==> config.mk <==
export PLATFORM = asap7
export DESIGN_NAME = uart_tx_fifo
export DESIGN_NICKNAME = d
export VERILOG_FILES = /design/src/rtl/uart_tx_fifo.sv
export SDC_FILE = /design/constraint.sdc
export NUM_CORES = 1
export LEC_CHECK = 0
export CAP_MARGIN = 25
export CELL_PAD_IN_SITES_DETAIL_PLACEMENT = 2
export CELL_PAD_IN_SITES_GLOBAL_PLACEMENT = 2
export CORE_UTILIZATION = 43
export CORNER = TC
export CTS_CLUSTER_DIAMETER = 10
export DETAILED_ROUTE_END_ITERATION = 6
export DONT_BUFFER_PORTS = 1
export PLACE_DENSITY_LB_ADDON = 0.1
export SYNTH_ARGS = -nofsm -noshare
export SYNTH_HDL_FRONTEND = slang
export SYNTH_SLANG_ARGS = --single-unit
==> constraint.sdc <==
# times in ps, capacitances in fF
create_clock -name clk -period 397 [get_ports clk]
set_input_delay 19.85 -clock clk [delete_from_list [all_inputs] [get_ports clk]]
set_output_delay 19.85 -clock clk [all_outputs]
set_load 2 [all_outputs]
==> src/rtl/uart_tx_fifo.sv <==
// UART transmitter with an integrated circular transmit FIFO and baud timing.
// Producers push characters over a valid/ready interface; frames are sent
// LSB first with optional parity and one or two stop bits, back-to-back
// whenever data is queued and transmission is enabled.
module uart_tx_fifo #(
  parameter int CLKS_PER_BIT = 868,
  parameter int DATA_BITS    = 8,
  parameter int PARITY       = 0,
  parameter int STOP_BITS    = 1,
  parameter int FIFO_DEPTH   = 16
) (
  input  logic                          clk,
  input  logic                          reset,
  input  logic [DATA_BITS-1:0]          tx_data,
  input  logic                          tx_valid,
  output logic                          tx_ready,
  input  logic                          tx_enable,
  output logic                          tx_out,
  output logic                          tx_busy,
  output logic                          tx_empty,
  output logic [$clog2(FIFO_DEPTH):0]   fifo_count
);

  localparam int AW   = $clog2(FIFO_DEPTH);
  localparam int CNTW = AW + 1;
  localparam int CW   = $clog2(CLKS_PER_BIT);

  localparam logic [CW-1:0]   CNT_LAST   = CW'(CLKS_PER_BIT - 1);
  localparam logic [CNTW-1:0] FULL_COUNT = CNTW'(FIFO_DEPTH);
  localparam logic [3:0]      DATA_LAST  = 4'(DATA_BITS - 1);
  localparam logic            STOP_LAST  = 1'(STOP_BITS - 1);
  localparam logic            HAS_PARITY = (PARITY != 0);
  localparam logic            ODD_PARITY = (PARITY == 1);

  typedef enum logic [2:0] {
    S_IDLE,
    S_START,
    S_DATA,
    S_PARITY,
    S_STOP
  } state_t;

  state_t state_q, state_d;

  // FIFO storage and bookkeeping
  logic [DATA_BITS-1:0] mem [FIFO_DEPTH];
  logic [AW-1:0]        wr_ptr;
  logic [AW-1:0]        rd_ptr;
  logic [CNTW-1:0]      count_q;
  logic [DATA_BITS-1:0] head;
  logic                 push;
  logic                 pop;
  logic                 can_pop;

  // Frame datapath
  logic [CW-1:0]        clk_cnt;
  logic [3:0]           bit_idx;
  logic                 stop_idx;
  logic [DATA_BITS-1:0] shift_q;
  logic                 parity_q;
  logic                 bit_done;

  assign head       = mem[rd_ptr];
  assign tx_ready   = (count_q != FULL_COUNT);
  assign push       = tx_valid && tx_ready;
  assign can_pop    = tx_enable && (count_q != '0);
  assign bit_done   = (clk_cnt == CNT_LAST);
  assign fifo_count = count_q;
  assign tx_busy    = (state_q != S_IDLE);
  assign tx_empty   = (count_q == '0) && (state_q == S_IDLE);

  // FIFO payload storage; contents are don't-care until written
  always_ff @(posedge clk) begin
    if (push) begin
      mem[wr_ptr] <= tx_data;
    end
  end

  // FIFO pointers and occupancy; pointers wrap naturally (depth is a power of two)
  always_ff @(posedge clk or negedge reset) begin
    if (!reset) begin
      wr_ptr  <= '0;
      rd_ptr  <= '0;
      count_q <= '0;
    end else begin
      if (push) begin
        wr_ptr <= wr_ptr + AW'(1);
      end
      if (pop) begin
        rd_ptr <= rd_ptr + AW'(1);
      end
      case ({push, pop})
        2'b10:   count_q <= count_q + CNTW'(1);
        2'b01:   count_q <= count_q - CNTW'(1);
        default: count_q <= count_q;
      endcase
    end
  end

  // FSM state register
  always_ff @(posedge clk or negedge reset) begin
    if (!reset) begin
      state_q <= S_IDLE;
    end else begin
      state_q <= state_d;
    end
  end

  // Next-state logic and pop decision; the last stop-bit cycle can pop
  // directly into the next start bit so queued frames have no idle gap
  always_comb begin
    state_d = state_q;
    pop     = 1'b0;
    case (state_q)
      S_IDLE: begin
        if (can_pop) begin
          pop     = 1'b1;
          state_d = S_START;
        end
      end
      S_START: begin
        if (bit_done) begin
          state_d = S_DATA;
        end
      end
      S_DATA: begin
        if (bit_done && (bit_idx == DATA_LAST)) begin
          state_d = HAS_PARITY ? S_PARITY : S_STOP;
        end
      end
      S_PARITY: begin
        if (bit_done) begin
          state_d = S_STOP;
        end
      end
      S_STOP: begin
        if (bit_done && (stop_idx == STOP_LAST)) begin
          if (can_pop) begin
            pop     = 1'b1;
            state_d = S_START;
          end else begin
            state_d = S_IDLE;
          end
        end
      end
      default: begin
        state_d = S_IDLE;
      end
    endcase
  end

  // Serial line decode from registered state; idles high
  always_comb begin
    tx_out = 1'b1;
    case (state_q)
      S_START:  tx_out = 1'b0;
      S_DATA:   tx_out = shift_q[0];
      S_PARITY: tx_out = parity_q;
      default:  tx_out = 1'b1;
    endcase
  end

  // Bit timing, bit/stop indices, shift register and parity capture
  always_ff @(posedge clk or negedge reset) begin
    if (!reset) begin
      clk_cnt  <= '0;
      bit_idx  <= '0;
      stop_idx <= 1'b0;
      shift_q  <= '0;
      parity_q <= 1'b0;
    end else begin
      if ((state_q == S_IDLE) || bit_done) begin
        clk_cnt <= '0;
      end else begin
        clk_cnt <= clk_cnt + CW'(1);
      end

      if (state_q != S_DATA) begin
        bit_idx <= '0;
      end else if (bit_done) begin
        bit_idx <= bit_idx + 4'd1;
      end

      if (state_q != S_STOP) begin
        stop_idx <= 1'b0;
      end else if (bit_done) begin
        stop_idx <= ~stop_idx;
      end

      if (pop) begin
        shift_q  <= head;
        parity_q <= (^head) ^ ODD_PARITY;
      end else if ((state_q == S_DATA) && bit_done) begin
        shift_q  <= shift_q >> 1;
      end
    end
  end

endmodule

# Yosys cells after proc, flatten, opt, wreduce, memory -nomap -nowiden

Memory sizes are Yosys's and may differ from the RTL's.
Index checks and enable logic that the tools add are counted.

RAM bits: 128
Bits in latches: 0
Memory bits (read-only): 0
Memories: 1
Register bits after elaboration: 40
Logic and storage cells: 71
Output and inout bits: 9
Input port bits: 12

$mul: 0
Bitwise operators: 1
Muxes and demuxes: 21
Shifts and indexed selects: 0
Divide/modulo/power cells: 0
Eq/ne operators: 16
Reductions and logical operators: 17
Magnitude comparators: 0
Add/subtract/negate cells: 6

Memories:

| memory | words | width | rd ports | clocked after Yosys merged registers in | wr ports | RTL line | text |
|---|---|---|---|---|---|---|---|
| mem    | 16    | 8     | 1        | 0                                       | 1        | 46       | `logic [DATA_BITS-1:0] mem [FIFO_DEPTH];` |

Operators by type and width:

| kind                                                | count |
|---|---|
| two-way mux 8 bit                                   | 2 |
| two-way mux 3 bit                                   | 5 |
| one-hot mux 3 bit (5 select lines)                  | 1 |
| adder 4 x 1 -> 4 bit, second input constant         | 3 |
| adder 10 x 1 -> 10 bit, second input constant       | 1 |
| equality test 10 bit, second input constant         | 1 |
| two-way mux 10 bit                                  | 1 |
| inequality test 2 bit, second input constant        | 5 |
| one-hot mux 5 bit (2 select lines)                  | 1 |
| two-way mux 4 bit                                   | 2 |
| nonzero test 2 bit                                  | 4 |
| XOR reduction 8 bit                                 | 1 |
| two-way mux 1 bit                                   | 7 |
| equality test 3 x 2 -> 1 bit, second input constant | 2 |
| logical AND 1 bit                                   | 6 |
| adder 5 x 1 -> 5 bit, second input constant         | 1 |
| logical NOT 5 bit                                   | 1 |
| inequality test 5 bit, second input constant        | 1 |
| AND reduction 5 bit                                 | 1 |
| nonzero test 5 bit                                  | 1 |
| subtractor 5 x 1 -> 5 bit, second input constant    | 1 |
| equality test 4 x 3 -> 1 bit, second input constant | 1 |
| equality test 3 x 1 -> 1 bit, second input constant | 1 |
| equality test 3 bit, second input constant          | 1 |
| 10 further kinds                                    | 10 |

# Logic depth before layout (Yosys ltp)

Gate-level depths: netlist (run 1).

Depth in word-level cells: 7
Depth in mapped cells: 11
Gate-level depth less buffers: 10

# Least setup slack after synthesis (run 1)

OpenSTA, ideal clock, no wires.

Path type: reg2reg
Start: register count_q[1] (netlist: fifo_count[1])
End: register count_q[4] (netlist: fifo_count[4])
Buffers on the path: 0
Data required time: 378.1 ps
Clock period less this slack: 359.6 ps
Path slack: 37.4 ps
Arrival: 340.7 ps
Stages on the path, launching flop included: 11
Library setup time: 18.9 ps
Cell sequence: DFFASRHQNx1 > AND3x1 > NAND2x1 > OA21x2 > AND3x1 > OA21x2 > NAND2x1 > FAx1 > NAND2x1 > OA33x2 > XNOR2x2

Cells in the longest elaborated chain, start to end: 7
Elaborated cells on any way between the ends: 13
Those cells by class: add/sub (2); eq/ne (3); mux (4); reduce/logical (4)

Ends and longest elaborated chain:

| element                                                                  | RTL line | text |
|---|---|---|
| start, declared                                                          | 49       | `logic [CNTW-1:0] count_q;` |
| start signal, assigned                                                   | 93       | `2'b10: count_q <= count_q + CNTW'(1);` |
| start signal, assigned                                                   | 94       | `2'b01: count_q <= count_q - CNTW'(1);` |
| start signal, assigned                                                   | 95       | `default: count_q <= count_q;` |
| nonzero test 5 bit                                                       | 66       | `assign can_pop = tx_enable && (count_q != '0);` |
| logical AND 1 bit                                                        | 66       |  |
| two-way mux 1 bit                                                        | 116, 138 |  |
| two-way mux 1 bit                                                        | 137      | `if (bit_done && (stop_idx == STOP_LAST)) begin` |
| one-hot mux 1 bit (2 select lines)                                       | 114      | `case (state_q)` |
| equality test 2 x 1 -> 1 bit or equality test 2 bit (tied branches)      | 92       | `case ({push, pop})` |
| one-hot mux 5 bit (2 select lines) or nonzero test 2 bit (tied branches) | -        |  |

Several ways; a longest one is shown, not always the timed one.
A chain may end at the register's enable or synchronous reset.

# Final worst setup path (run 1)

Start: register rd_ptr[1]
End: register parity_q

Cells in the longest elaborated chain, start to end: 2

Ends and longest elaborated chain:

| element                | RTL line | text |
|---|---|---|
| start, declared        | 48       | `logic [AW-1:0] rd_ptr;` |
| start signal, assigned | 90       | `rd_ptr <= rd_ptr + AW'(1);` |
| memory (16 x 8 bit)    | -        |  |
| XOR reduction 8 bit    | 192      | `parity_q <= (^head) ^ ODD_PARITY;` |
| end signal, assigned   | 192      |  |
| end, declared          | 60       | `logic parity_q;` |

No other way between the ends.

==> flow_summary.ini, run 1 <==
[cts]
cts_sinks = 168
tritoncts = done
htreeDepth = 4
clock_latency_ps = 89
cts_buffers = 17
cts_root_buffer = BUFx4
clk_pin_slew_ps = 19
clock_path_buffers = 2

[timing]
finalHoldViolCount = 5
period_needed_ps = 390
fin_skew_ps = 8.97
max_slew.worst_pin.slew_ps = 187
max_freq_mhz = 2560
slew_headroom_pct = 41.5
period_share_pct = 98.2
setup-tns-final_ps = 0
holdWs_ps = -0.476
drv_slew = 0
setup_viol = 0

[synthesis]
yosysSeqAreaShare_pct = 43.8
ys_seq_elements = 168
synthFlopType = DFFHQNx1
yosysTopAreaCellShare_pct = 31.2
ys_types = 40
netlist_top_cells_count = 143 x AO21x1, 128 x DFFHQNx1, 114 x NOR2x1
netlist_instances = 909
avgSynthCellArea_sq_um = 0.132
yosys_warnings = 1
synth_area_leader_cell = DFFHQNx1
synth.area.top_cells = DFFHQNx1 31%, DFFASRHQNx1 13%, AO21x1 10%
synth_area_sq_um = 120
async_reset_ff_share_pct = 23.8
yosysMostFrequentCell = AO21x1

[global_route]
grt_pass1_wl_mm = 4.37
track_usage_pct = 9.97
grt_max_degree = 41
globalRoute.totalOverflow = 0
grt_pass1_vias = 8021

[critical_path]
path_buf_inv = 2
crit_path_end_kind = flip-flop
critPathMaxFanout = 8
start_kind = flip-flop
slowest_delay_ps = 76
cp_slowest_cell = DFFASRHQNx1
path_delay_family = simple AND/OR/NAND/NOR gates
crit_chain = BUFx10 -> BUFx3 -> AND2x4 -> AO33x2 -> OR4x1 -> NAND3x1 -> AND4x1 -> OA211x2 -> OA31x2
crit_type = reg -> reg
arrival_ps = 456
crit_required_ps = 463

[drt]
dr_wl_m4_um = 119
drt-total-wl_mm = 2.83
ant_nets = 0
vias = 8284
first_pass_iters = 4
drc = 0
wl_m2_mm = 1.19
wire_per_inst_um = 2.51
wl_m3_mm = 1.48
drt_iter0_drc = 198
routed_via_density = 7.35

[pwr]
pwr-share-comb_pct = 33.0
switching_share_pct = 32.9
clockPowerShare_pct = 20.8
leakage_nw = 115
p_int_w = 0.00151
ir_drop_mv = 5.29
pwr_density_cell_nw_per_um2 = 16700
total_power_w = 0.00225
seqPwrFrac_pct = 46.2
p_switching_w = 0.000738

[placed_design]
gp_congestion = 0.574
numPortBuffers = 0
place_hpwl_mm = 1.92
dp.cells = 1042

[run]
maxCapViolations = 0

[run_status]
violations = hold timing
status = complete, but fails checks

[worst_hold_path]
hp-class = in -> async

[layout]
syn_to_final_growth_pct = 12.6
drive_gt1_share_pct = 28.2
nets = 1005
antenna_cells = 0
instances_no_fill = 1127
fill_cells = 1761

[floorplan]
num_io_pins = 21
die_h_um = 18.7
dieArea_sq_um = 349
die_w_um = 18.7
core_sq_um = 274
num_rows = 61
start_util_pct = 43.7
==> routing by layer <==
metal,GRT usage (%),part of all wire [%],vias up
M1,-,-,3166
M6,0,0,0
M3,21.9,52,263
M5,1.60,1.3,0
M4,1.76,4.2,30
M7,0,0,-
M2,22.9,42,4825
==> kinds of logic (layout without fill, tap and decap cells) <==
| logic type | after synthesis | after routing | synth area share (%) |
|---|---|---|---|
| AOI/OAI and AO/OA | 262 | 262 | 22.4 |
| xor gates and xnor gates | 19 | 19 | 2.54 |
| adders and majority gates | 1 | 1 | 0.170 |
| buffers and inverters | 131 | 188 | 6.74 |
| DFF | 168 | 168 | 43.8 |
| other | 1 | 40 | 0.0365 |
| and+or+nand+nor | 327 | 327 | 24.3 |
==> final timing paths <==
path	cells after the start	startpoint	slack (ps)	to
max	9	rd_ptr[1]	7	parity_q
min	3	reset	-0.5	bit_idx[0]
max reg2reg	9	rd_ptr[1]	7	parity_q
min reg2reg	2	mem[12][1]	65	mem[12][1]
max in group asynchronous	3	reset	350	fifo_count[1]
min in group clk	3	tx_data[3]	3	mem[11][3]
==> flip-flops by register name (all words and copies together), names as in the netlist <==
register,flops
mem,128
clk_cnt,10
shift_q,8
fifo_count,5
bit_idx,4
rd_ptr,4
wr_ptr,4
state_q,3
parity_q,1
stop_idx,1
==> timing repair <==
action                                 in CTS  in global routing
endpoints found under the hold margin     175                  3
hold buffers                               40                  2
resized for setup                           0                  5
setup endpoints to repair                   0                  1
setup buffers                               0                 10
==> through the flow <==
step / instance area (sq um) / setup slack, ps / utilization (%) / hold slack, ps
after global routing: 135 / -0.672 / 49.2 / 0.209
after CTS: 134 / 1.21 / 48.8 / 0.348
final: 135 / 7.07 / 49.2 / -0.476
after floorplan: 121 / 37.4 / - / -1.31
after global placement: 123 / 12.7 / 45.1 / -0.179
after detailed placement: 123 / 10.6 / 45.1 / -0.486
==> power by group through the flow <==
stage | Sequential [W] | Combinational, W | Clock, W
4_1_cts | 0.00104 | 0.000735 | 0.000470
5_1_grt | 0.00105 | 0.000781 | 0.000484
2_1_floorplan | 0.00103 | 0.000645 | 0
3_5_place_dp | 0.00106 | 0.000699 | 0
6_report | 0.00104 | 0.000741 | 0.000467
3_3_place_gp | 0.00105 | 0.000685 | 0
==> worst register-to-register path: cells and delay by family (launching register included) <==
kind / cells / stage delay [ps]
flops: 1 / 76
buf+inv: 2 / 59
simple gates: 4 / 136
compound gates: 3 / 97
==> layout make-up <==
class	count	area, sq um	area share [%]
clock buffer	18	3.81	2.82
tie	40	1.75	1.30
sequential	168	52.5	38.9
timing repair buffer	89	7.61	5.64
tap	122	3.56	2.64
multi-input combinational	609	59.3	44.0
clock inverter	14	3.35	2.49
inverter	67	3.00	2.23
==> cell usage in the layout, fill, tap and decap left out, types with 8 or more instances in the layout <==
master,instances
AO21x1,143
DFFHQNx1,128
NOR2x1,114
NAND2x1,90
INVx1,65
AND2x2,44
BUFx2,42
OA211x2,41
DFFASRHQNx1,40
TIEHIx1,40
BUFx3,40
OA21x2,36
AND3x1,34
OR3x1,18
XNOR2x2,18
BUFx10,17
OR2x2,8
AOI22x1,8
Note: power is estimated with default switching activity, not from simulation.
==> run 2, diff against run 1 <==
==> constraint.sdc (replaced) <==
# times in ps, capacitances in fF
create_clock -name clk -period 411 [get_ports clk]
set_input_delay 20.55 -clock clk [delete_from_list [all_inputs] [get_ports clk]]
set_output_delay 20.55 -clock clk [all_outputs]
set_load 2 [all_outputs]
==> flow_summary.ini, run 2 (synthesis results as in run 1) <==
[run_status]
status = finished, final reports clean

[worst_hold_path]
hold_depth = 3
hp-class = in -> reg

[pwr]
p_switching_w = 0.000676
seqPwrFrac_pct = 46.6
ir_drop_mv = 5.08
switching_share_pct = 31.4
pwr_density_cell_nw_per_um2 = 16300
total_power_w = 0.00215
p_int_w = 0.00148
pwr-share-comb_pct = 32.7
leakage_nw = 113
clockPowerShare_pct = 20.7

[layout]
largest_reg_flops = 128
final_common_cell = AO21x1
nets = 991
drive_gt1_share_pct = 27.1
antenna_cells = 0
regMostFlops = mem
largestRegisters = mem x128, clk_cnt x10, shift_q x8
mostFrequentLayoutCells = 143 x AO21x1, 128 x DFFHQNx1, 113 x NOR2x1, 91 x NAND2x1, 65 x INVx1
syn_to_final_growth_pct = 10.6

[drt]
drc = 0
vias = 8090
routed_via_density = 7.27
first_pass_iters = 4
wire_per_inst_um = 2.46
drt-total-wl_mm = 2.74
drt_iter0_drc = 221
ant_nets = 0

[critical_path]
start_kind = flip-flop
arrival_ps = 475
crit_required_ps = 488
r2r_cells = 10
crit_type = reg -> reg
crit_path_end_kind = flip-flop
critPathMaxFanout = 28

[global_route]
top_usage_layer = M2
grt_pass1_wl_mm = 4.31
grt_pass1_vias = 7966
use_m2_pct = 23.0
track_usage_pct = 9.79
globalRoute.totalOverflow = 0
grt_max_degree = 41
grtUsagem3_pct = 21.1
use_m4_pct = 1.66

[cts]
tritoncts = done
clk_pin_slew_ps = 17
cts_root_buffer = BUFx4
cts_sinks = 168
clock_latency_ps = 87
htreeDepth = 4
clock_path_buffers = 2
cts_buffers = 17

[placed_design]
gp_congestion = 0.577
place_hpwl_mm = 1.88
numPortBuffers = 0

[timing]
period_needed_ps = 398
max_freq_mhz = 2510
max_slew.worst_pin.slew_ps = 194
holdWs_ps = 8.03
rsz0062_at_grt = false
setup_viol = 0
fin_skew_ps = 6.63
period_share_pct = 96.8
drv_slew = 0
finalHoldViolCount = 0
slew_headroom_pct = 39.3

[floorplan]
num_rows = 61
die_w_um = 18.7
die_h_um = 18.7
num_io_pins = 21
core_sq_um = 274
dieArea_sq_um = 349
start_util_pct = 43.7

[run]
maxCapViolations = 0
-- run 2: changes by cell type in the layout (fill, tap and decap cells not counted), sizes merged --
cell | before | now
BUF | 107 | 97
CKINVDC | 8 | 2
INV | 73 | 75
-- run 2: power groups by stage --
stage	sequential, W	combinational [W]	clock (W)
detailed placement	0.00102	0.000671	0
global placement	0.00102	0.000657	0
floorplan	0.000992	0.000623	0
CTS	0.00100	0.000703	0.000450
global route	0.00102	0.000742	0.000464
finish	0.00100	0.000704	0.000446
-- run 2: cell type report --
cell class | count | area, sq um
Tie cell | 40 | 1.75
Sequential cell | 168 | 52.5
Fill cell | 1759 | 141
Multi-Input combinational cell | 609 | 59.2
Clock inverter | 10 | 1.36
Inverter | 67 | 2.99
Tap cell | 122 | 3.56
Timing Repair Buffer | 75 | 6.50
Clock buffer | 22 | 4.59
-- run 2: metal layers --
metal,routed length [um],vias to the layer above
M1,-,3138
M2,1170,4678
M3,1420,242
M4,120,32
M5,30,0
M6,0,0
M7,0,-
-- run 2: path summary, 6_finish.rpt --
kind	slack [ps]	startpoint	endpoint
max	13	rd_ptr[0]	parity_q
min	8	tx_data[1]	mem[11][1]
max reg2reg	13	rd_ptr[0]	parity_q
min reg2reg	65	mem[12][1]	mem[12][1]
max in group asynchronous	345	reset	wr_ptr[0]
min in group asynchronous	14	reset	shift_q[6]
-- run 2: repair_timing --
action                                  4_1_cts  5_1_grt
endpoints found under the setup margin        1        1
gates resized for setup                       0        2
gates cloned                                  0        0
hold buffers                                 38        2
endpoints found under the hold margin       175        4
setup buffers                                 3        2
-- run 2: critical path, cell delays in order, from the launching register on --
cell         delay [ps]
DFFASRHQNx1          60
BUFx3                29
BUFx6f               30
NAND2x1              12
OA211x2              38
OR3x1                39
OA211x2              41
OA21x2               27
OR4x1                42
OA211x2              42
OA31x2               24
-- run 2: metrics by stage --
stage,utilization [%],setup WS [ps],cells,setup TNS [ps],cell area [sq um]
4_1_cts,48.2,2.66,1109,0,132
3_3_place_gp,44.9,0.917,1036,0,123
3_5_place_dp,44.9,-8.73,1036,-8.73,123
6_report,48.4,13.3,1113,0,132
2_1_floorplan,-,51.4,948,0,121
5_1_grt,48.4,3.34,1113,0,132
==> run 3, diff against run 2 <==
--- a/config.mk
+++ b/config.mk
@@ -6,9 +6,9 @@
 export NUM_CORES = 1
 export LEC_CHECK = 0
 export CAP_MARGIN = 25
-export CELL_PAD_IN_SITES_DETAIL_PLACEMENT = 2
-export CELL_PAD_IN_SITES_GLOBAL_PLACEMENT = 2
-export CORE_UTILIZATION = 43
+export CELL_PAD_IN_SITES_DETAIL_PLACEMENT = 0
+export CELL_PAD_IN_SITES_GLOBAL_PLACEMENT = 1
+export CORE_UTILIZATION = 50
 export CORNER = TC
 export CTS_CLUSTER_DIAMETER = 10
 export DETAILED_ROUTE_END_ITERATION = 6
==> flow_summary.ini, run 3 (synthesis results as in run 1) <==
[timing]
setup_viol = 0
slew_headroom_pct = 40.2
setup-tns-final_ps = 0
holdWs_ps = 2.54
max_slew.worst_pin.slew_ps = 191
rsz0062_at_grt = false
drv_slew = 0
finalHoldViolCount = 0
period_needed_ps = 396
fin_skew_ps = 7.93
max_freq_mhz = 2530
period_share_pct = 96.3

[floorplan]
num_io_pins = 21
die_h_um = 17.5
num_rows = 57
die_w_um = 17.5
dieArea_sq_um = 305
start_util_pct = 50.4
core_sq_um = 238

[global_route]
grt_pass1_vias = 7323
track_usage_pct = 9.77
grt_pass1_wl_mm = 3.77
globalRoute.totalOverflow = 0
grt_max_degree = 41

[layout]
nets = 990
instances_no_fill = 1104
antenna_cells = 0
largest_reg_flops = 128
syn_to_final_growth_pct = 10.6
mostFrequentLayoutCells = 143 x AO21x1, 128 x DFFHQNx1, 114 x NOR2x1, 91 x NAND2x1, 65 x INVx1
final_common_cell = AO21x1
regMostFlops = mem
drive_gt1_share_pct = 27.0
largestRegisters = mem x128, clk_cnt x10, shift_q x8

[critical_path]
crit_required_ps = 489
cp_slowest_cell = DFFASRHQNx1
crit_type = reg -> reg
crit_path_end_kind = flip-flop
crit_chain = BUFx6f -> NAND2x1 -> OA211x2 -> OR3x1 -> OA211x2 -> OA21x2 -> OR4x1 -> OA211x2 -> OA31x2
start_kind = flip-flop
slowest_delay_ps = 81
arrival_ps = 474
critPathMaxFanout = 30
cp_common_cell = OA211x2

[placed_design]
gp_congestion = 0.568
dp.cells = 1030
numPortBuffers = 0
place_hpwl_mm = 1.63

[run]
maxCapViolations = 0

[drt]
vias = 8012
drc = 0
wire_per_inst_um = 2.18
first_pass_iters = 4
dr_wl_m4_um = 145
wl_m3_mm = 1.19
drt-total-wl_mm = 2.41
drt_iter0_drc = 129
ant_nets = 0
wl_m2_mm = 1.05
routed_via_density = 7.26

[pwr]
ir_drop_mv = 5.53
pwr_density_cell_nw_per_um2 = 16300
leakage_nw = 112

[cts]
clock_latency_ps = 89
cts_sinks = 168
cts_setup_buffers = 0
hold_buffers = 37
cts_root_buffer = BUFx4
clk_pin_slew_ps = 20
tritoncts = done
htreeDepth = 4
post_cts_resized = 0
clock_path_buffers = 2
cts_buffers = 17

[worst_hold_path]
hp-class = in -> reg

[run_status]
status = finished, final reports clean
## run 3: cell count changes in the layout (fill, tap and decap cells not counted), sizes merged
cell and change:
BUF -4, CKINVDC +3
## run 3: final timing paths
check,startpoint,to,slack (ps),depth (start not counted)
setup reg to reg,rd_ptr[0],parity_q,15,9
hold reg to reg,mem[13][5],mem[13][5],66,2
max in group asynchronous,reset,stop_idx,349,4
min in group asynchronous,reset,clk_cnt[7],8,4
setup / recovery,rd_ptr[0],parity_q,15,9
hold / removal,tx_data[1],mem[15][1],3,3
## run 3: layer usage
layer | up-vias | share of wire [%] | global-route usage, %
M7 | - | 0 | 0
M6 | 0 | 0 | 0
M5 | 0 | 1.1 | 1.45
M4 | 28 | 6.0 | 2.31
M3 | 348 | 49 | 20.0
M2 | 4500 | 43 | 23.7
M1 | 3136 | - | -
## run 3: critical path: cells and delay by family, from the launching register on
kind,cells,cell delay (ps)
AOI/OAI and AO/OA,5,170
buffers and inverters,1,39
DFF,1,81
and+or+nand+nor,3,89
## run 3: stage by stage
| step | utilization (%) | setup WS (ps) | power [W] | area, sq um |
|---|---|---|---|---|
| after floorplan | - | 51.4 | 0.00161 | 121 |
| after global placement | 51.7 | 27.7 | 0.00168 | 123 |
| after detailed placement | 51.7 | 26.6 | 0.00168 | 123 |
| after CTS | 55.6 | 19.8 | 0.00216 | 132 |
| after global routing | 55.7 | 7.82 | 0.00222 | 132 |
| final | 55.7 | 15.1 | 0.00215 | 132 |
## run 3: report_power, final
part | switching, W | leakage, nW | internal, W | total (W)
sequential | 0.000165 | 35.9 | 0.000831 | 0.000996
combinational | 0.000304 | 67.6 | 0.000401 | 0.000705
clock | 0.000228 | 8.25 | 0.000226 | 0.000454
total | 0.000696 | 112 | 0.00146 | 0.00215
## run 3: layout make-up
cell class	instances	area (sq um)
Fill cell	1209	105
Multi-Input combinational cell	609	59.2
Sequential cell	168	52.5
Timing Repair Buffer	74	6.15
Clock buffer	19	3.92
Tap cell	114	3.32
Inverter	67	2.97
Clock inverter	13	2.68
Tie cell	40	1.75
